The PDK used here is IHP SG13G2 with a modified .lib file: the timing, capacitance and power values were changed, while the .lef, .gds and wire RC files are unchanged. All results below are for the modified .lib, and differ from what the original PDK gives.

File: src/rtl/noc_pkg.sv
// Shared NoC definitions: flit type codes and the
// output-port allocator state encoding.
package noc_pkg;

  typedef enum logic [1:0] {
    FT_HEADTAIL = 2'b00,
    FT_HEAD     = 2'b01,
    FT_BODY     = 2'b10,
    FT_TAIL     = 2'b11
  } flit_type_e;

  typedef enum logic {
    ST_IDLE   = 1'b0,
    ST_LOCKED = 1'b1
  } state_e;

endpackage

File: src/rtl/output_port_allocator_rr_arbiter.sv
// Combinational round-robin pick: first request found
// scanning upward from ptr+1, wrapping modulo N.
module rr_arbiter #(
  parameter int N = 3
) (
  input  logic [N-1:0]         i_req,
  input  logic [$clog2(N)-1:0] i_ptr,
  output logic [N-1:0]         o_gnt,
  output logic [$clog2(N)-1:0] o_idx
);

  localparam int IW = $clog2(N);

  logic [IW-1:0] w_pos;
  logic          w_found;

  always_comb begin
    o_gnt   = '0;
    o_idx   = '0;
    w_found = 1'b0;
    w_pos   = '0;
    for (int k = 1; k <= N; k++) begin
      w_pos = IW'((int'(i_ptr) + k) % N);
      if (!w_found && i_req[w_pos]) begin
        w_found      = 1'b1;
        o_gnt[w_pos] = 1'b1;
        o_idx        = w_pos;
      end
    end
  end

endmodule

File: src/rtl/output_port_allocator.sv
// Wormhole output-port allocator: locks one input per
// packet, streams its flits, releases on tail or length cap.
module output_port_allocator
  import noc_pkg::*;
#(
  parameter int INPUTS        = 3,
  parameter int DATA_WIDTH    = 32,
  parameter int TYPE_WIDTH    = 2,
  parameter int FlitPerPacket = 6
) (
  input  logic                         clk,
  input  logic                         rst,
  input  logic [INPUTS-1:0]            req_bus,
  input  logic [INPUTS*DATA_WIDTH-1:0] data_in_bus,
  input  logic [INPUTS-1:0]            valid_in_bus,
  output logic [INPUTS-1:0]            ready_in_bus,
  output logic [DATA_WIDTH-1:0]        data_out,
  output logic                         valid_out,
  input  logic                         ready_out,
  output logic [$clog2(INPUTS)-1:0]    grant_idx,
  output logic                         locked,
  output logic                         len_error
);

  localparam int IW = $clog2(INPUTS);
  localparam int CW = $clog2(FlitPerPacket + 1);

  state_e                r_state;
  state_e                w_state_nx;
  logic [IW-1:0]         r_grant;
  logic [IW-1:0]         r_ptr;
  logic [CW-1:0]         r_cnt;
  logic                  r_len_err;
  logic [INPUTS-1:0]     w_elig;
  logic [INPUTS-1:0]     w_arb_gnt;
  logic [IW-1:0]         w_arb_idx;
  logic                  w_arb_any;
  logic [TYPE_WIDTH-1:0] w_type;
  logic [TYPE_WIDTH-1:0] w_in_type;
  logic [CW-1:0]         w_cnt_nx;
  logic                  w_xfer;
  logic                  w_tail;
  logic                  w_full;
  logic                  w_release;

  always_comb begin
    w_elig    = '0;
    w_in_type = '0;
    for (int i = 0; i < INPUTS; i++) begin
      w_in_type = data_in_bus[i*DATA_WIDTH + DATA_WIDTH - 1 -: TYPE_WIDTH];
      w_elig[i] = req_bus[i] && valid_in_bus[i] &&
                  (w_in_type == TYPE_WIDTH'(FT_HEAD) ||
                   w_in_type == TYPE_WIDTH'(FT_HEADTAIL));
    end
  end

  rr_arbiter #(
    .N (INPUTS)
  ) u_arb (
    .i_req (w_elig),
    .i_ptr (r_ptr),
    .o_gnt (w_arb_gnt),
    .o_idx (w_arb_idx)
  );

  assign w_arb_any = |w_arb_gnt;

  assign w_type = data_in_bus[int'(r_grant)*DATA_WIDTH + DATA_WIDTH - 1 -: TYPE_WIDTH];
  assign w_tail = (w_type == TYPE_WIDTH'(FT_TAIL)) ||
                  (w_type == TYPE_WIDTH'(FT_HEADTAIL));
  assign w_xfer = (r_state == ST_LOCKED) &&
                  valid_in_bus[r_grant] && ready_out;
  assign w_cnt_nx  = r_cnt + CW'(1);
  assign w_full    = (w_cnt_nx == CW'(FlitPerPacket));
  assign w_release = w_xfer && (w_tail || w_full);

  always_comb begin
    w_state_nx   = r_state;
    data_out     = '0;
    valid_out    = 1'b0;
    ready_in_bus = '0;
    unique case (r_state)
      ST_IDLE: begin
        if (w_arb_any) w_state_nx = ST_LOCKED;
      end
      ST_LOCKED: begin
        data_out              = data_in_bus[int'(r_grant)*DATA_WIDTH +: DATA_WIDTH];
        valid_out             = valid_in_bus[r_grant];
        ready_in_bus[r_grant] = ready_out;
        if (w_release) w_state_nx = ST_IDLE;
      end
    endcase
  end

  always_ff @(posedge clk or negedge rst) begin
    if (!rst) r_state <= ST_IDLE;
    else      r_state <= w_state_nx;
  end

  // Grant and count clear happen together so a new packet starts at zero.
  always_ff @(posedge clk or negedge rst) begin
    if (!rst) begin
      r_grant   <= '0;
      r_ptr     <= IW'(INPUTS - 1);
      r_cnt     <= '0;
      r_len_err <= 1'b0;
    end else begin
      r_len_err <= w_xfer && w_full && !w_tail;
      if (r_state == ST_IDLE && w_arb_any) begin
        r_grant <= w_arb_idx;
        r_cnt   <= '0;
      end else if (w_xfer) begin
        r_cnt <= w_cnt_nx;
      end
      if (w_release) r_ptr <= r_grant;
    end
  end

  assign grant_idx = r_grant;
  assign locked    = (r_state == ST_LOCKED);
  assign len_error = r_len_err;

endmodule

File: config.mk
export PLATFORM = ihp-sg13g2
export DESIGN_NAME = output_port_allocator
export DESIGN_NICKNAME = d
export VERILOG_FILES = /design/src/rtl/noc_pkg.sv /design/src/rtl/output_port_allocator_rr_arbiter.sv /design/src/rtl/output_port_allocator.sv
export SDC_FILE = /design/constraint.sdc
export NUM_CORES = 1
export LEC_CHECK = 0
export BUFFER_PORTS_ARGS = -buffer_cell sg13g2_buf_2
export CORE_MARGIN = 22
export CORE_UTILIZATION = 40
export DETAILED_ROUTE_END_ITERATION = 6
export LIB_FILES = /design/modified/sg13g2_stdcell_typ_1p20V_25C.lib
export PLACE_DENSITY = 0.95
export SYNTH_ARGS = -nofsm -noshare
export SYNTH_HDL_FRONTEND = slang
export SYNTH_SLANG_ARGS = --single-unit
File: constraint.sdc
create_clock -name clk -period 2.4 [get_ports clk]
set_input_delay 0.36 -clock clk [delete_from_list [all_inputs] [get_ports clk]]
set_output_delay 0.36 -clock clk [all_outputs]
set_load 0.01 [all_outputs]
File: ihp-sg13g2_excerpts/config.mk
# From ihp-sg13g2/config.mk (excerpt)
# A value set with ?= is a default, which the design's own settings replace.
export DONT_USE_CELLS += \
sg13g2_lgcp_1 \
sg13g2_sighold \
sg13g2_slgcp_1 \
sg13g2_dfrbp_2
export IO_PLACER_V ?= Metal2
export IO_PLACER_H ?= Metal3
export MIN_ROUTING_LAYER    ?= Metal2
export MAX_ROUTING_LAYER    ?= Metal5
File: ihp-sg13g2_excerpts/tech.lef
# From ihp-sg13g2/lef/sg13g2_tech.lef (excerpt)
LAYER Metal2
  TYPE ROUTING ;
  DIRECTION VERTICAL ;
  PITCH 0.48 ;
  WIDTH 0.20 ;
END Metal2
LAYER Metal3
  TYPE ROUTING ;
  DIRECTION HORIZONTAL ;
  PITCH 0.42 ;
  WIDTH 0.20 ;
END Metal3
LAYER Metal4
  TYPE ROUTING ;
  DIRECTION VERTICAL ;
  PITCH 0.48 ;
  WIDTH 0.20 ;
END Metal4
LAYER Metal5
  TYPE ROUTING ;
  DIRECTION HORIZONTAL ;
  PITCH 0.42 ;
  WIDTH 0.20 ;
END Metal5
# From ihp-sg13g2/lef/sg13g2_stdcell.lef (excerpt)
SITE CoreSite
  CLASS CORE ;
  SIZE 0.48 BY 3.78 ;
END CoreSite
File: ihp-sg13g2_excerpts/setRC.tcl
# From ihp-sg13g2/setRC.tcl (excerpt)
# kohm/um and pF/um, for estimates until the routed wires are extracted.
set_layer_rc -layer Metal2 -resistance 2.53519E-03 -capacitance 1.69121E-04
set_layer_rc -layer Metal3 -resistance 1.54329E-03 -capacitance 1.82832E-04
set_layer_rc -layer Metal4 -resistance 6.31424E-04 -capacitance 1.66454E-04
set_layer_rc -layer Metal5 -resistance 6.84051E-04 -capacitance 8.57431E-05
set_wire_rc -signal -resistance 2.07259E-03 -capacitance 1.73072E-04
set_wire_rc -clock -resistance 2.48603E-03 -capacitance 1.44812E-04
File: ihp-sg13g2_excerpts/modified/cells.lib
/* modified .lib: these are not the original PDK's values */
/* An excerpt, not the whole library; the values are the modified ones that the flow read. It holds,
   for a selection of cell families, the type with the most total area after synthesis of the first
   run. It also covers part of the worst setup path after synthesis of the first run. Some of that
   path's arcs have their delay table, with only the index points near the path's slews and loads.
   Where several tables fit an arc's edges, the slowest sets its delay; tables that set no delay on
   this path are left out. The other tables are samples, cut to their first index points. Other
   cells, attributes and tables are omitted. */
/* /design/modified/sg13g2_stdcell_typ_1p20V_25C.lib (modified) */
library (sg13g2_stdcell_typ_1p20V_25C) {
  delay_model : table_lookup;
  capacitive_load_unit (1,pf);
  leakage_power_unit : "1pW";
  time_unit : "1ns";
  voltage_unit : "1V";
  nom_voltage : 1.2;
  power_lut_template (POWER_7x7ds1) {
    variable_1 : input_transition_time;
    variable_2 : total_output_net_capacitance;
  }
  lu_table_template (TIMING_DELAY_7x7ds1) {
    variable_1 : input_net_transition;
    variable_2 : total_output_net_capacitance;
  }
  power_lut_template (passive_POWER_7x1ds1) {
    variable_1 : input_transition_time;
  }
  cell (sg13g2_a22oi_1) {
    area : 10.8486;
    cell_leakage_power : 195.8;
    pin (Y) {
      direction : "output";
      function : "!((A1*A2)+(B1*B2))";
      timing () {
        related_pin : "B1";
        timing_sense : negative_unate;
        timing_type : combinational;
        when : "(A1 * !A2)";
        cell_rise (TIMING_DELAY_7x7ds1) {
          index_1 ("0.0186, 0.0966, 0.174");
          index_2 ("0.001, 0.0234");
          values ( \
            "0.055872, 0.185499", \
            "0.0858417, 0.220722", \
            "0.106284, 0.254441" \
          );
        }
      }
      internal_power () {
        related_pin : "B2";
        rise_power (POWER_7x7ds1) {
          index_1 ("0.0186, 0.0966");
          index_2 ("0.001, 0.0234, 0.039");
          values ( \
            "0.00225358, 0.00246638, 0.0024561", \
            "0.00202296, 0.00226946, 0.00232207" \
          );
        }
      }
    }
    pin (A1) {
      direction : "input";
      capacitance : 0.00366226;
      rise_capacitance : 0.00363507;
      fall_capacitance : 0.00368945;
    }
    pin (A2) {
      direction : "input";
      capacitance : 0.00365291;
      rise_capacitance : 0.00371353;
      fall_capacitance : 0.00359231;
    }
    pin (B1) {
      direction : "input";
      capacitance : 0.00358469;
      rise_capacitance : 0.00374656;
      fall_capacitance : 0.00342283;
    }
    pin (B2) {
      direction : "input";
      capacitance : 0.00355816;
      rise_capacitance : 0.00363297;
      fall_capacitance : 0.00348336;
    }
  }
  cell (sg13g2_and2_1) {
    area : 9.072;
    cell_leakage_power : 147.243;
    pin (X) {
      direction : "output";
      function : "(A*B)";
      timing () {
        related_pin : "A";
        timing_sense : positive_unate;
        timing_type : combinational;
        cell_rise (TIMING_DELAY_7x7ds1) {
          index_1 ("0.0186, 0.0966, 0.174");
          index_2 ("0.001, 0.0234, 0.039");
          values ( \
            "0.0735902, 0.149941, 0.198451", \
            "0.109321, 0.186752, 0.235178", \
            "0.132768, 0.211116, 0.259793" \
          );
        }
      }
    }
    pin (A) {
      direction : "input";
      capacitance : 0.00259341;
      rise_capacitance : 0.00259526;
      fall_capacitance : 0.00259155;
    }
    pin (B) {
      direction : "input";
      capacitance : 0.00258684;
      rise_capacitance : 0.00264129;
      fall_capacitance : 0.00253239;
    }
  }
  cell (sg13g2_buf_1) {
    area : 7.2576;
    cell_leakage_power : 154.444;
    pin (X) {
      direction : "output";
      function : "A";
    }
    pin (A) {
      direction : "input";
      capacitance : 0.00305558;
      rise_capacitance : 0.00309519;
      fall_capacitance : 0.00301597;
    }
  }
  cell (sg13g2_buf_2) {
    area : 9.072;
    pin (X) {
      direction : "output";
      function : "A";
      timing () {
        related_pin : "A";
        timing_sense : positive_unate;
        timing_type : combinational;
        cell_rise (TIMING_DELAY_7x7ds1) {
          index_1 ("0.0186, 0.0966");
          index_2 ("0.0468, 0.078");
          values ( \
            "0.157753, 0.212459", \
            "0.205904, 0.26055" \
          );
        }
      }
    }
    pin (A) {
      direction : "input";
      capacitance : 0.003536;
      rise_capacitance : 0.00359505;
      fall_capacitance : 0.00347695;
    }
  }
  cell (sg13g2_dfrbpq_1) {
    area : 48.9888;
    cell_leakage_power : 592.199;
    pin (Q) {
      direction : "output";
      function : "IQ";
      timing () {
        related_pin : "CLK";
        timing_sense : non_unate;
        timing_type : rising_edge;
        cell_rise (TIMING_DELAY_7x7ds1) {
          index_1 ("0.0186, 0.0966");
          index_2 ("0.0234, 0.039, 0.0648, 0.108");
          values ( \
            "0.223772, 0.267521, 0.340109, 0.460847", \
            "0.262299, 0.306165, 0.378392, 0.49921" \
          );
        }
      }
    }
    pin (CLK) {
      direction : "input";
      capacitance : 0.00371137;
      rise_capacitance : 0.00397893;
      fall_capacitance : 0.00339922;
      internal_power () {
        rise_power (passive_POWER_7x1ds1) {
          index_1 ("0.0186, 0.0966");
          values ( \
            "0.0135876, 0.0131124" \
          );
        }
      }
    }
    pin (D) {
      direction : "input";
      capacitance : 0.00190229;
      rise_capacitance : 0.00188877;
      fall_capacitance : 0.00191582;
    }
    pin (RESET_B) {
      direction : "input";
      capacitance : 0.00681612;
      rise_capacitance : 0.00682943;
      fall_capacitance : 0.00680503;
    }
    ff (IQ,IQN) {
      clear : "RESET_B'";
      clocked_on : "CLK";
      next_state : "D";
    }
  }
  cell (sg13g2_inv_1) {
    area : 5.4432;
    cell_leakage_power : 112.146;
    pin (Y) {
      direction : "output";
      function : "!(A)";
      timing () {
        related_pin : "A";
        timing_sense : negative_unate;
        timing_type : combinational;
        cell_rise (TIMING_DELAY_7x7ds1) {
          index_1 ("0.0186, 0.0966");
          index_2 ("0.001, 0.0234");
          values ( \
            "0.024472, 0.101027", \
            "0.0474017, 0.151581" \
          );
        }
      }
    }
    pin (A) {
      direction : "input";
      capacitance : 0.00375636;
      rise_capacitance : 0.00382415;
      fall_capacitance : 0.00368858;
    }
  }
  cell (sg13g2_mux2_1) {
    area : 18.144;
    cell_leakage_power : 290.68;
    pin (X) {
      direction : "output";
      function : "(!S*A0)+(S*A1)";
      timing () {
        related_pin : "S";
        timing_sense : negative_unate;
        timing_type : combinational;
        when : "(A0 * !A1)";
        cell_fall (TIMING_DELAY_7x7ds1) {
          index_1 ("0.0186, 0.0966, 0.174, 0.3294");
          index_2 ("0.001, 0.0234");
          values ( \
            "0.167714, 0.247668", \
            "0.20811, 0.287976", \
            "0.233852, 0.313575", \
            "0.270776, 0.350613" \
          );
        }
      }
      internal_power () {
        related_pin : "S";
        rise_power (POWER_7x7ds1) {
          index_1 ("0.0186, 0.0966, 0.174");
          index_2 ("0.001, 0.0234");
          values ( \
            "0.00962138, 0.0100248", \
            "0.00952456, 0.00990753", \
            "0.00949148, 0.00979941" \
          );
        }
      }
    }
    pin (A0) {
      direction : "input";
      capacitance : 0.00283616;
      rise_capacitance : 0.00287947;
      fall_capacitance : 0.00279284;
    }
    pin (A1) {
      direction : "input";
      capacitance : 0.0029423;
      rise_capacitance : 0.00298544;
      fall_capacitance : 0.00289917;
    }
    pin (S) {
      direction : "input";
      capacitance : 0.00515132;
      rise_capacitance : 0.00519852;
      fall_capacitance : 0.00510411;
    }
  }
  cell (sg13g2_nand3b_1) {
    area : 12.7008;
    cell_leakage_power : 235.417;
    pin (Y) {
      direction : "output";
      function : "!(!A_N*B*C)";
      timing () {
        related_pin : "A_N";
        timing_sense : positive_unate;
        timing_type : combinational;
        cell_rise (TIMING_DELAY_7x7ds1) {
          index_1 ("0.0186, 0.0966, 0.174");
          index_2 ("0.001, 0.0234, 0.039");
          values ( \
            "0.0543588, 0.118305, 0.161204", \
            "0.0874635, 0.152036, 0.195079", \
            "0.108487, 0.173497, 0.216598" \
          );
        }
      }
    }
    pin (A_N) {
      direction : "input";
      capacitance : 0.00253372;
      rise_capacitance : 0.00256787;
      fall_capacitance : 0.00249955;
    }
    pin (B) {
      direction : "input";
      capacitance : 0.00338932;
      rise_capacitance : 0.00350982;
      fall_capacitance : 0.00326881;
    }
    pin (C) {
      direction : "input";
      capacitance : 0.00340842;
      rise_capacitance : 0.00354671;
      fall_capacitance : 0.00327012;
    }
  }
  cell (sg13g2_nor2_1) {
    area : 7.2576;
    cell_leakage_power : 79.6066;
    pin (Y) {
      direction : "output";
      function : "!(A+B)";
      timing () {
        related_pin : "B";
        timing_sense : negative_unate;
        timing_type : combinational;
        cell_fall (TIMING_DELAY_7x7ds1) {
          index_1 ("0.0186, 0.0966");
          index_2 ("0.001, 0.0234");
          values ( \
            "0.0302754, 0.101762", \
            "0.0596112, 0.165298" \
          );
        }
      }
    }
    pin (A) {
      direction : "input";
      capacitance : 0.00346638;
      rise_capacitance : 0.00343389;
      fall_capacitance : 0.00349887;
    }
    pin (B) {
      direction : "input";
      capacitance : 0.00332773;
      rise_capacitance : 0.00341176;
      fall_capacitance : 0.00324369;
    }
  }
  cell (sg13g2_o21ai_1) {
    area : 9.072;
    cell_leakage_power : 226.686;
    pin (Y) {
      direction : "output";
      function : "!((A1+A2)*B1)";
      timing () {
        related_pin : "A1";
        timing_sense : negative_unate;
        timing_type : combinational;
        cell_rise (TIMING_DELAY_7x7ds1) {
          index_1 ("0.0186, 0.0966");
          index_2 ("0.001, 0.0234");
          values ( \
            "0.0655047, 0.219154", \
            "0.0934413, 0.250911" \
          );
        }
      }
    }
    pin (A1) {
      direction : "input";
      capacitance : 0.00316926;
      rise_capacitance : 0.00325633;
      fall_capacitance : 0.00308218;
    }
    pin (A2) {
      direction : "input";
      capacitance : 0.00314016;
      rise_capacitance : 0.00331589;
      fall_capacitance : 0.00296444;
    }
    pin (B1) {
      direction : "input";
      capacitance : 0.00301705;
      rise_capacitance : 0.00310164;
      fall_capacitance : 0.00293246;
    }
  }
  cell (sg13g2_or4_1) {
    area : 14.5152;
    cell_leakage_power : 131.556;
    pin (X) {
      direction : "output";
      function : "(A+B+C+D)";
      timing () {
        related_pin : "A";
        timing_sense : positive_unate;
        timing_type : combinational;
        cell_rise (TIMING_DELAY_7x7ds1) {
          index_1 ("0.0186, 0.0966, 0.174");
          index_2 ("0.001, 0.0234");
          values ( \
            "0.099974, 0.203043", \
            "0.163732, 0.266575", \
            "0.207791, 0.312461" \
          );
        }
      }
    }
    pin (A) {
      direction : "input";
      capacitance : 0.00235494;
      rise_capacitance : 0.00236693;
      fall_capacitance : 0.00234296;
    }
    pin (B) {
      direction : "input";
      capacitance : 0.00227241;
      rise_capacitance : 0.00230435;
      fall_capacitance : 0.00224047;
    }
    pin (C) {
      direction : "input";
      capacitance : 0.00224259;
      rise_capacitance : 0.00228899;
      fall_capacitance : 0.00219621;
    }
    pin (D) {
      direction : "input";
      capacitance : 0.00216788;
      rise_capacitance : 0.00226278;
      fall_capacitance : 0.00207299;
    }
  }
  cell (sg13g2_xor2_1) {
    area : 14.5152;
    cell_leakage_power : 243.958;
    pin (X) {
      direction : "output";
      function : "(A^B)";
      timing () {
        related_pin : "A";
        timing_sense : non_unate;
        timing_type : combinational;
        cell_rise (TIMING_DELAY_7x7ds1) {
          index_1 ("0.0186, 0.0966");
          index_2 ("0.001, 0.0234, 0.039");
          values ( \
            "0.0616625, 0.2002, 0.295085", \
            "0.0917066, 0.234955, 0.330148" \
          );
        }
      }
    }
    pin (A) {
      direction : "input";
      capacitance : 0.0053431;
      rise_capacitance : 0.00540669;
      fall_capacitance : 0.0052795;
    }
    pin (B) {
      direction : "input";
      capacitance : 0.00477612;
      rise_capacitance : 0.0048516;
      fall_capacitance : 0.00470064;
    }
  }
}
# results with the modified .lib
Use of the excerpt's cells after synthesis of the first run

Cells by type:

| cell type                     | number | area (µm²) |
|---|---|---|
| mux2_1                        | 38     | 689.5 |
| dfrbpq_1                      | 9      | 440.9 |
| a22oi_1                       | 30     | 325.5 |
| nor2_1                        | 36     | 261.3 |
| buf_1                         | 9      | 65.3 |
| nand3b_1                      | 5      | 63.5 |
| xor2_1                        | 3      | 43.5 |
| and2_1                        | 4      | 36.3 |
| buf_2                         | 3      | 27.2 |
| o21ai_1                       | 3      | 27.2 |
| inv_1                         | 3      | 16.3 |
| or4_1                         | 1      | 14.5 |
| types not in the excerpt (16) | 21     | 219.5 |
| all cells                     | 165    | 2,230.6 |

Slew, load and delay along the worst setup path after synthesis of the first run

OpenSTA, ideal clock, no wires.

Path kind: flip-flop to output port
Clock arrival at the launching flip-flop: 0.0000 ns

Arc by arc:

| cell type | timing arc | transitions  | input transition (ns) | output load (pF) | cell delay (ns) |
|---|---|---|---|---|---|
| dfrbpq_1  | CLK to Q   | rise to rise | 0.0000                | 0.0442           | 0.2729 |
| buf_8     | A to X     | rise to rise | 0.1882                | 0.0500           | 0.1770 |
| buf_2     | A to X     | rise to rise | 0.0563                | 0.0520           | 0.1901 |
| mux2_1    | S to X     | rise to fall | 0.1434                | 0.0034           | 0.2323 |
| a22oi_1   | B1 to Y    | fall to rise | 0.0435                | 0.0034           | 0.0796 |
| nor2_1    | B to Y     | rise to fall | 0.0794                | 0.0100           | 0.0926 |

Data arrival time: 1.0445 ns
Data required time: 2.0400 ns
Setup slack: 0.9955 ns

# results with the modified .lib
==> results of run 1 <==
## worst paths after layout
check                                   end  slack (ns)          from
worst max-delay path            data_out[2]        0.37  grant_idx[0]
worst min-delay path               r_cnt[2]        0.33      r_cnt[2]
worst max register to register     r_ptr[0]        0.67  grant_idx[0]
worst min register to register     r_cnt[2]        0.33      r_cnt[2]
max in group asynchronous          r_ptr[0]        1.66           rst
min in group asynchronous         len_error        0.35           rst
## cell families after synthesis
kind of cell    count (synthesis)  synth area share (%)
flops                           9                 19.77
simple gates                   61                 23.26
mux                            38                 30.91
buf+inv                        17                 6.263
xor+xnor                        3                 1.952
compound gates                 37                 17.84
## metal layers
metal   GRT usage (%)  part of all wire (%)  vias up
Metal1              -                     -      926
Metal2          22.51                    52      822
Metal3          13.20                    45       50
Metal4              0                   3.0        0
Metal5              0                     0        -
## registers in the layout (all words and copies together) (netlist names)
| register | cells |
|---|---|
| grant_idx | 2 |
| len_error | 1 |
| locked | 1 |
| r_cnt | 3 |
| r_ptr | 2 |
## Yosys cell counts (2+ instances only)
cell	count	area (um2)
nor3_1	2	18.14
nand3b_1	5	63.50
nor2b_1	2	18.14
buf_1	9	65.32
and2_1	4	36.29
nand2_1	3	21.77
dfrbpq_1	9	440.9
xor2_1	3	43.55
buf_2	3	27.22
o21ai_1	3	27.22
nor2_1	36	261.3
inv_1	3	16.33
a21oi_1	2	18.14
mux2_1	38	689.5
a22oi_1	30	325.5
## final cells by class
type / count / area [um2]
fill: 300 / 1702
clock inverter: 1 / 5.443
multi-input combinational: 139 / 1651
inverter: 4 / 23.59
clock buffer: 3 / 43.55
sequential: 9 / 440.9
timing repair buffer: 167 / 1477
## stage by stage
stage / hold slack [ns] / setup slack [ns] / std cells / total power [mW] / utilization (%)
CTS: 0.3294 / 0.3729 / 323 / 1.779 / 68.15
global placement: 0.2918 / 0.6607 / 319 / 1.646 / 67.23
finish: 0.3311 / 0.3735 / 323 / 1.777 / 68.15
detailed placement: 0.2954 / 0.6238 / 319 / 1.677 / 67.23
floorplan: 0.2783 / 0.9955 / 165 / 1.154 / -
global route: 0.3402 / 0.2506 / 323 / 1.887 / 68.15
## power breakdown
part | switching, mW | internal (mW) | total (mW)
logic | 0.653 | 0.633 | 1.29
clock network | 0.0403 | 0.0560 | 0.0964
registers | 0.0442 | 0.350 | 0.394
total | 0.738 | 1.04 | 1.78
==> flow_metrics.py, run 1 <==
metrics = {
    "sta": {
        "finClkSkew_ns": 0.0005172,
        "timing.final.crit_period_ns": 2.026,
        "hold_viol_final": 0,
        "fanout_violations": 0,
        "drv_slew": 0,
        "worst_pin_slew_ns": 0.3116,
        "setup_viol": 0,
        "finalCritPeriodShare_pct": 84.44,
        "slew-limit-headroom_pct": 87.57,
        "tns_ns": 0,
        "rsz0062_at_grt": "no",
        "max_freq_mhz": 493.5,
    },
    "synth": {
        "ys.flop_type": "dfrbpq_1",
        "seq_area_frac_synth_pct": 19.77,
        "syn_nets": 270,
        "yosys_warnings": 1,
        "ys_types": 28,
        "synth_cells": 165,
        "ys_seq_elements": 9,
        "syn_area_um2": 2232,
        "synth.avg_cell_area_um2": 13.53,
    },
    "grt": {
        "grt-ovfl-total": 0,
        "antenna_found_initial": 0,
        "grt_pass1_vias": 1790,
        "track_usage_pct": 8.629,
        "grt_max_degree": 9,
        "grt_first_pass_wirelength_mm": 13.10,
    },
    "power_and_ir_drop": {
        "vdd_ir_drop_max_uv": 5340,
        "leakagePower_nw": 206.9,
        "power.density_nw_per_um2": 487.9,
    },
    "worst_setup_path": {
        "path_depth": 6,
        "cp_common_cell": "buf_1",
        "worst_setup_path_end_kind": "output port",
        "crit_fanout": 8,
        "cp_top_family": "buffers and inverters",
        "critPathArrivalTime_ns": 1.67,
        "cpPeakStageDelay_ns": 0.30,
        "cp_slowest_cell": "buf_1",
        "worst_r2r_path_depth": 7,
        "crit_required_ns": 2.04,
        "path_buf_inv": 3,
        "startpoint_type": "flip-flop",
        "critPathKind": "flip-flop to output port",
        "path_cells": "buf_1 > buf_1 > mux2_1 > a22oi_1 > nor2_1 > buf_2",
    },
    "hold_path": {
        "min_path_cells": 1,
        "hp-class": "flip-flop to flip-flop",
    },
    "finish": {
        "design_area_um2": 3642,
        "layout_commonest_cell": "buf_2",
        "final_nets": 429,
        "antenna_cells": 0,
        "syn_to_final_growth_pct": 63.17,
        "layout-drive-gt1-share_pct": 47.37,
        "layout_common_cells": "146 x buf_2, 38 x mux2_1, 36 x nor2_1",
    },
    "die": {
        "initial_core_util_pct": 41.77,
        "n_tap_cell": 0,
        "die-area_um2": 14090,
        "die_w_um": 118.7,
        "core_um2": 5343,
        "core.rowCount": 19,
        "die_y_um": 118.7,
        "io_pins": 145,
    },
    "route": {
        "wirelength_mm": 9.343,
        "dr_wl_metal4_um": 279,
        "wire_per_inst_um": 28.93,
        "vias_per_cell": 5.567,
        "drcViolationCount": 0,
        "drtIter0Drc": 93,
        "wl_metal2_mm": 4.898,
        "vias": 1798,
        "ant_nets": 0,
        "dr.pass1.iters": 4,
        "metal3_length_mm": 4.165,
    },
    "place": {
        "dp_hpwl_mm": 8.173,
        "dpl-instance-area_um2": 3593,
        "gp_congestion": 0.6388,
        "portBuffers": 144,
    },
    "clock_tree": {
        "cts_setup_buffers": 0,
        "numCtsBuffers": 3,
        "htreeDepth": 1,
        "clock-root-buffer": "buf_4",
        "clock_sinks": 9,
        "cts_hold_buf": 0,
        "cts_tree": "built",
        "insertion_delay_ns": 0.22,
        "clk_pin_slew_ns": 0.05,
        "clk_path_buf_depth": 2,
        "cts_resized": 0,
    },
    "run": {
        "drv_cap": 0,
    },
    "outcome": {
        "outcome": "finished clean",
    },
}
(Power assumes the default switching activity.)
==> run 2, diff against run 1 <==
Settings changed: CORE_UTILIZATION 40 to 39.
Clock period 2.4 ns to 2.1 ns, I/O delays scaled along.
# results with the modified .lib
==> flow_metrics.py, run 2 (synthesis gave the netlist of run 1 again) <==
metrics = {
    "finish": {
        "antenna_cells": 0,
        "syn_to_final_growth_pct": 63.90,
        "layout_common_cells": "146 x buf_2, 38 x mux2_1, 36 x nor2_1",
        "layout_commonest_cell": "buf_2",
        "regMostFlops": "r_cnt",
        "final_nets": 428,
        "largest_reg_flops": 3,
        "layout-drive-gt1-share_pct": 48.14,
    },
    "place": {
        "portBuffers": 144,
        "preCtsSetupSlack_ns": 0.3907,
        "gp_congestion": 0.6208,
        "dp_hpwl_mm": 7.851,
    },
    "clock_tree": {
        "clock-root-buffer": "buf_4",
        "cts_hold_buf": 0,
        "cts_tree": "built",
        "numCtsBuffers": 3,
        "cts_resized": 0,
        "insertion_delay_ns": 0.22,
        "htreeDepth": 1,
        "clk_path_buf_depth": 2,
        "clock_sinks": 9,
        "clk_pin_slew_ns": 0.05,
        "cts_setup_buffers": 0,
    },
    "route": {
        "wirelength_mm": 8.915,
        "drtIter0Drc": 62,
        "drcViolationCount": 0,
        "dr.pass1.iters": 4,
        "ant_nets": 0,
        "vias": 1713,
        "wire_per_inst_um": 27.69,
        "vias_per_cell": 5.320,
    },
    "power_and_ir_drop": {
        "sw_frac_of_total_pct": 40.71,
        "vdd_ir_drop_max_uv": 4876,
        "power.density_nw_per_um2": 556.7,
        "combPwrFrac_pct": 72.2,
        "clkPwrFrac_pct": 5.4,
        "p_int_mw": 1.207,
        "netSwitchingPower_mw": 0.8291,
        "seqPwrFrac_pct": 22.3,
        "leakagePower_nw": 224.0,
    },
    "worst_setup_path": {
        "critPathKind": "flip-flop to output port",
        "critPathArrivalTime_ns": 1.63,
        "startpoint_type": "flip-flop",
        "crit_required_ns": 1.78,
        "crit_fanout": 8,
        "worst_setup_path_end_kind": "output port",
    },
    "grt": {
        "grt_max_degree": 9,
        "grt_pass1_vias": 1707,
        "grt-ovfl-total": 0,
        "track_usage_pct": 8.265,
        "grt_first_pass_wirelength_mm": 12.66,
        "antenna_found_initial": 0,
    },
    "sta": {
        "finClkSkew_ns": 0.002155,
        "max_freq_mhz": 512.8,
        "tns_ns": 0,
        "timing.final.crit_period_ns": 1.950,
        "slew-limit-headroom_pct": 86.27,
        "hold_viol_final": 0,
        "finalCritPeriodShare_pct": 92.85,
        "rsz0062_at_grt": "no",
        "drv_slew": 0,
        "fanout_violations": 0,
        "worst_pin_slew_ns": 0.3443,
        "hold_ws_ns": 0.2814,
        "setup_viol": 0,
        "finalWorstSetupSlack_ns": 0.1501,
    },
    "outcome": {
        "outcome": "finished clean",
    },
    "die": {
        "n_tap_cell": 0,
        "io_pins": 145,
        "die_w_um": 119.6,
        "initial_core_util_pct": 41.23,
        "core_um2": 5412,
        "core.rowCount": 19,
        "die_y_um": 119.6,
        "die-area_um2": 14310,
    },
    "run": {
        "drv_cap": 0,
    },
    "hold_path": {
        "hp-class": "input port to async pin",
    },
}
-- run 2: changes by cell type in the layout (fill, tap and decap cells not counted) --
cell,before,now
buf_1,21,18
buf_4,3,4
buf_8,0,1
-- run 2: layout make-up --
| type | instances | area, um2 |
|---|---|---|
| sequential | 9 | 440.9 |
| fill | 270 | 1755 |
| inverter | 4 | 23.59 |
| clock buffer | 3 | 43.55 |
| timing repair buffer | 166 | 1493 |
| clock inverter | 1 | 5.443 |
| multi-input combinational | 139 | 1651 |
-- run 2: path summary, 6_finish.rpt --
path | endpoint | cells past startpoint | slack, ns | from
worst max-delay path | data_out[28] | 7 | 0.15 | grant_idx[1]
worst min-delay path | len_error | 1 | 0.28 | rst
worst max register to register | r_ptr[0] | 6 | 0.48 | grant_idx[0]
worst min register to register | r_cnt[2] | 1 | 0.32 | r_cnt[2]
max in group asynchronous | r_cnt[1] | 2 | 1.40 | rst
min in group clk | r_cnt[2] | 1 | 0.32 | r_cnt[2]
-- run 2: worst max-delay path, stage by stage, from the launching register on --
cell      delay [ns]
dfrbpq_1        0.25
inv_2           0.13
nor2_2          0.12
buf_1           0.23
buf_1           0.28
a22oi_1         0.13
nor2_1          0.12
buf_2           0.15
-- run 2: per-layer routing --
layer	vias up	track usage [%]	wire length [um]
Metal4	0	0	137
Metal2	769	20.77	4579
Metal3	21	13.22	4198
Metal5	-	0	0
Metal1	923	-	-
-- run 2: metrics by stage --
step / instance area (um2) / util [%] / std cells / total power, mW
floorplan: 2232 / - / 165 / 1.319
global placement: 3609 / 66.68 / 318 / 1.903
detailed placement: 3609 / 66.68 / 318 / 1.924
CTS: 3658 / 67.58 / 322 / 2.041
global route: 3658 / 67.58 / 322 / 2.159
finish: 3658 / 67.58 / 322 / 2.036
-- run 2: power by group through the flow --
stage / Combinational [mW] / Clock [mW] / Sequential, mW
6_report: 1.47 / 0.111 / 0.454
5_1_grt: 1.58 / 0.118 / 0.460
4_1_cts: 1.47 / 0.113 / 0.454
3_5_place_dp: 1.47 / 0 / 0.458
3_3_place_gp: 1.45 / 0 / 0.452
2_1_floorplan: 0.863 / 0 / 0.456
==> run 3, diff against run 2 <==
Settings changed: ABC_AREA set to 1, CORE_UTILIZATION 39 to 40, PLACE_DENSITY 0.95 to 0.83.
# results with the modified .lib
==> flow_metrics.py, run 3 <==
metrics = {
    "finish": {
        "antenna_cells": 0,
        "finalNonFillerCells": 466,
        "syn_to_final_growth_pct": 55.16,
        "layout_common_cells": "161 x nand2_1, 144 x buf_2, 47 x inv_1",
        "largest_reg_flops": 3,
        "regMostFlops": "r_cnt",
        "layout-drive-gt1-share_pct": 34.55,
        "layout_commonest_cell": "nand2_1",
        "final_nets": 572,
    },
    "die": {
        "die_w_um": 125.7,
        "initial_core_util_pct": 41.23,
        "die-area_um2": 15800,
        "n_tap_cell": 0,
        "io_pins": 145,
        "core_um2": 6477,
        "die_y_um": 125.7,
        "core.rowCount": 21,
    },
    "route": {
        "vias": 2260,
        "ant_nets": 0,
        "wl_metal2_mm": 5.067,
        "drtIter0Drc": 93,
        "dr.pass1.iters": 4,
        "metal3_length_mm": 4.733,
        "wirelength_mm": 10.07,
        "vias_per_cell": 4.850,
        "dr_wl_metal4_um": 271,
        "drcViolationCount": 0,
        "wire_per_inst_um": 21.61,
    },
    "sta": {
        "worst_pin_slew_ns": 0.2694,
        "tns_ns": 0,
        "max_freq_mhz": 545.7,
        "drv_slew": 0,
        "timing.final.crit_period_ns": 1.832,
        "fanout_violations": 0,
        "finClkSkew_ns": 0.002105,
        "slew-limit-headroom_pct": 89.25,
        "hold_viol_final": 0,
        "finalCritPeriodShare_pct": 87.26,
        "setup_viol": 0,
        "rsz0062_at_grt": "no",
    },
    "synth": {
        "ys_seq_elements": 9,
        "seq_area_frac_synth_pct": 16.51,
        "ys.flop_type": "dfrbpq_1",
        "ys_types": 19,
        "syn_area_um2": 2671,
        "yosys.area.top_type": "nand2_1",
        "synth_commonest_cells": "161 x nand2_1, 46 x inv_1, 42 x nand3_1, 12 x buf_1, 9 x dfrbpq_1",
        "yosys_warnings": 1,
        "syn_nets": 409,
        "synth_cells": 304,
        "synth_top_area_share_pct": 43.75,
        "yosysMostFrequentCell": "nand2_1",
        "yosys-top-cells-area": "nand2_1 44%, dfrbpq_1 17%, nand3_1 14%",
        "synth.avg_cell_area_um2": 8.786,
    },
    "worst_setup_path": {
        "cp_common_cell": "nand2_1",
        "path_buf_inv": 5,
        "cp_slowest_cell": "dfrbpq_1",
        "cpPeakStageDelay_ns": 0.25,
        "crit_fanout": 8,
        "worst_setup_path_end_kind": "output port",
        "crit_required_ns": 1.78,
        "cp_top_family": "buffers and inverters",
        "path_depth": 9,
        "startpoint_type": "flip-flop",
        "worst_r2r_path_depth": 10,
        "critPathArrivalTime_ns": 1.52,
        "critPathKind": "flip-flop to output port",
        "path_cells": "inv_2 > nor2_2 > buf_8 > buf_1 > nand2_1 > nand3_1 > nand2_1 > inv_1 > buf_2",
    },
    "clock_tree": {
        "clk_path_buf_depth": 2,
        "cts_hold_buf": 0,
        "htreeDepth": 1,
        "clk_pin_slew_ns": 0.05,
        "cts_tree": "built",
        "numCtsBuffers": 3,
        "clock_sinks": 9,
        "insertion_delay_ns": 0.22,
        "cts_setup_buffers": 0,
        "cts_resized": 0,
        "clock-root-buffer": "buf_4",
    },
    "grt": {
        "grt_pass1_vias": 2223,
        "grt_first_pass_wirelength_mm": 14.98,
        "antenna_found_initial": 0,
        "grt_max_degree": 9,
        "track_usage_pct": 8.483,
        "grt-ovfl-total": 0,
    },
    "run": {
        "drv_cap": 0,
    },
    "place": {
        "gp_congestion": 0.6043,
        "dp_hpwl_mm": 8.990,
        "portBuffers": 144,
        "dp_cells": 462,
    },
    "power_and_ir_drop": {
        "power_mw": 2.044,
        "power.density_nw_per_um2": 493.3,
        "vdd_ir_drop_max_uv": 7650,
        "leakagePower_nw": 280.2,
    },
    "outcome": {
        "outcome": "finished clean",
    },
    "hold_path": {
        "hp-class": "input port to async pin",
    },
}
## run 3: final cells by class
| type | instances | area [um2] |
|---|---|---|
| Fill cell | 395 | 2333 |
| Sequential cell | 9 | 440.9 |
| Inverter | 50 | 279.4 |
| Clock inverter | 1 | 5.443 |
| Timing Repair Buffer | 170 | 1511 |
| Multi-Input combinational cell | 233 | 1863 |
| Clock buffer | 3 | 43.55 |
## run 3: path summary, 6_finish.rpt
check	end	slack [ns]	start
worst max-delay path	data_out[11]	0.27	grant_idx[0]
worst min-delay path	r_cnt[2]	0.33	rst
worst max register to register	r_cnt[2]	0.49	grant_idx[0]
worst min register to register	r_ptr[0]	0.36	r_ptr[0]
max in group asynchronous	len_error	1.42	rst
min in group clk	r_ptr[0]	0.36	r_ptr[0]
## run 3: per-layer routing
metal / vias to the layer above / share of wire, % / track usage [%]
Metal5: - / 0 / 0
Metal4: 0 / 2.7 / 0
Metal3: 56 / 47 / 13.47
Metal2: 961 / 50 / 21.48
Metal1: 1243 / - / -
## run 3: cell families after synthesis
kind of cell	after synthesis	synth area share, %
and+or+nand+nor	218	63.65
buffers and inverters	62	13.72
AOI/OAI and AO/OA	11	3.940
DFF	9	16.51
xor gates and xnor gates	4	2.174
## run 3: power by group
part,internal [mW],switching [mW],total (mW)
logic,0.639,0.848,1.49
clock network,0.0639,0.0452,0.109
registers,0.395,0.0533,0.448
## run 3: worst reg2reg max path, delay by kind of cell, from the launching register on
family	cells	stage delay, ns
and+or+nand+nor	5	0.65
buffers and inverters	3	0.38
DFF	1	0.25
xor gates and xnor gates	1	0.14
AOI/OAI and AO/OA	1	0.07
## run 3: metrics by stage
stage               hold WS (ns)  cell area [um2]  setup WS (ns)  utilization [%]
global placement          0.3353             4095         0.5497            63.22
global route              0.3277             4144         0.1076            63.98
floorplan                 0.3130             2671         0.7933                -
detailed placement        0.3423             4095         0.5105            63.22
finish                    0.3254             4144         0.2676            63.98
CTS                       0.3224             4144         0.2622            63.98
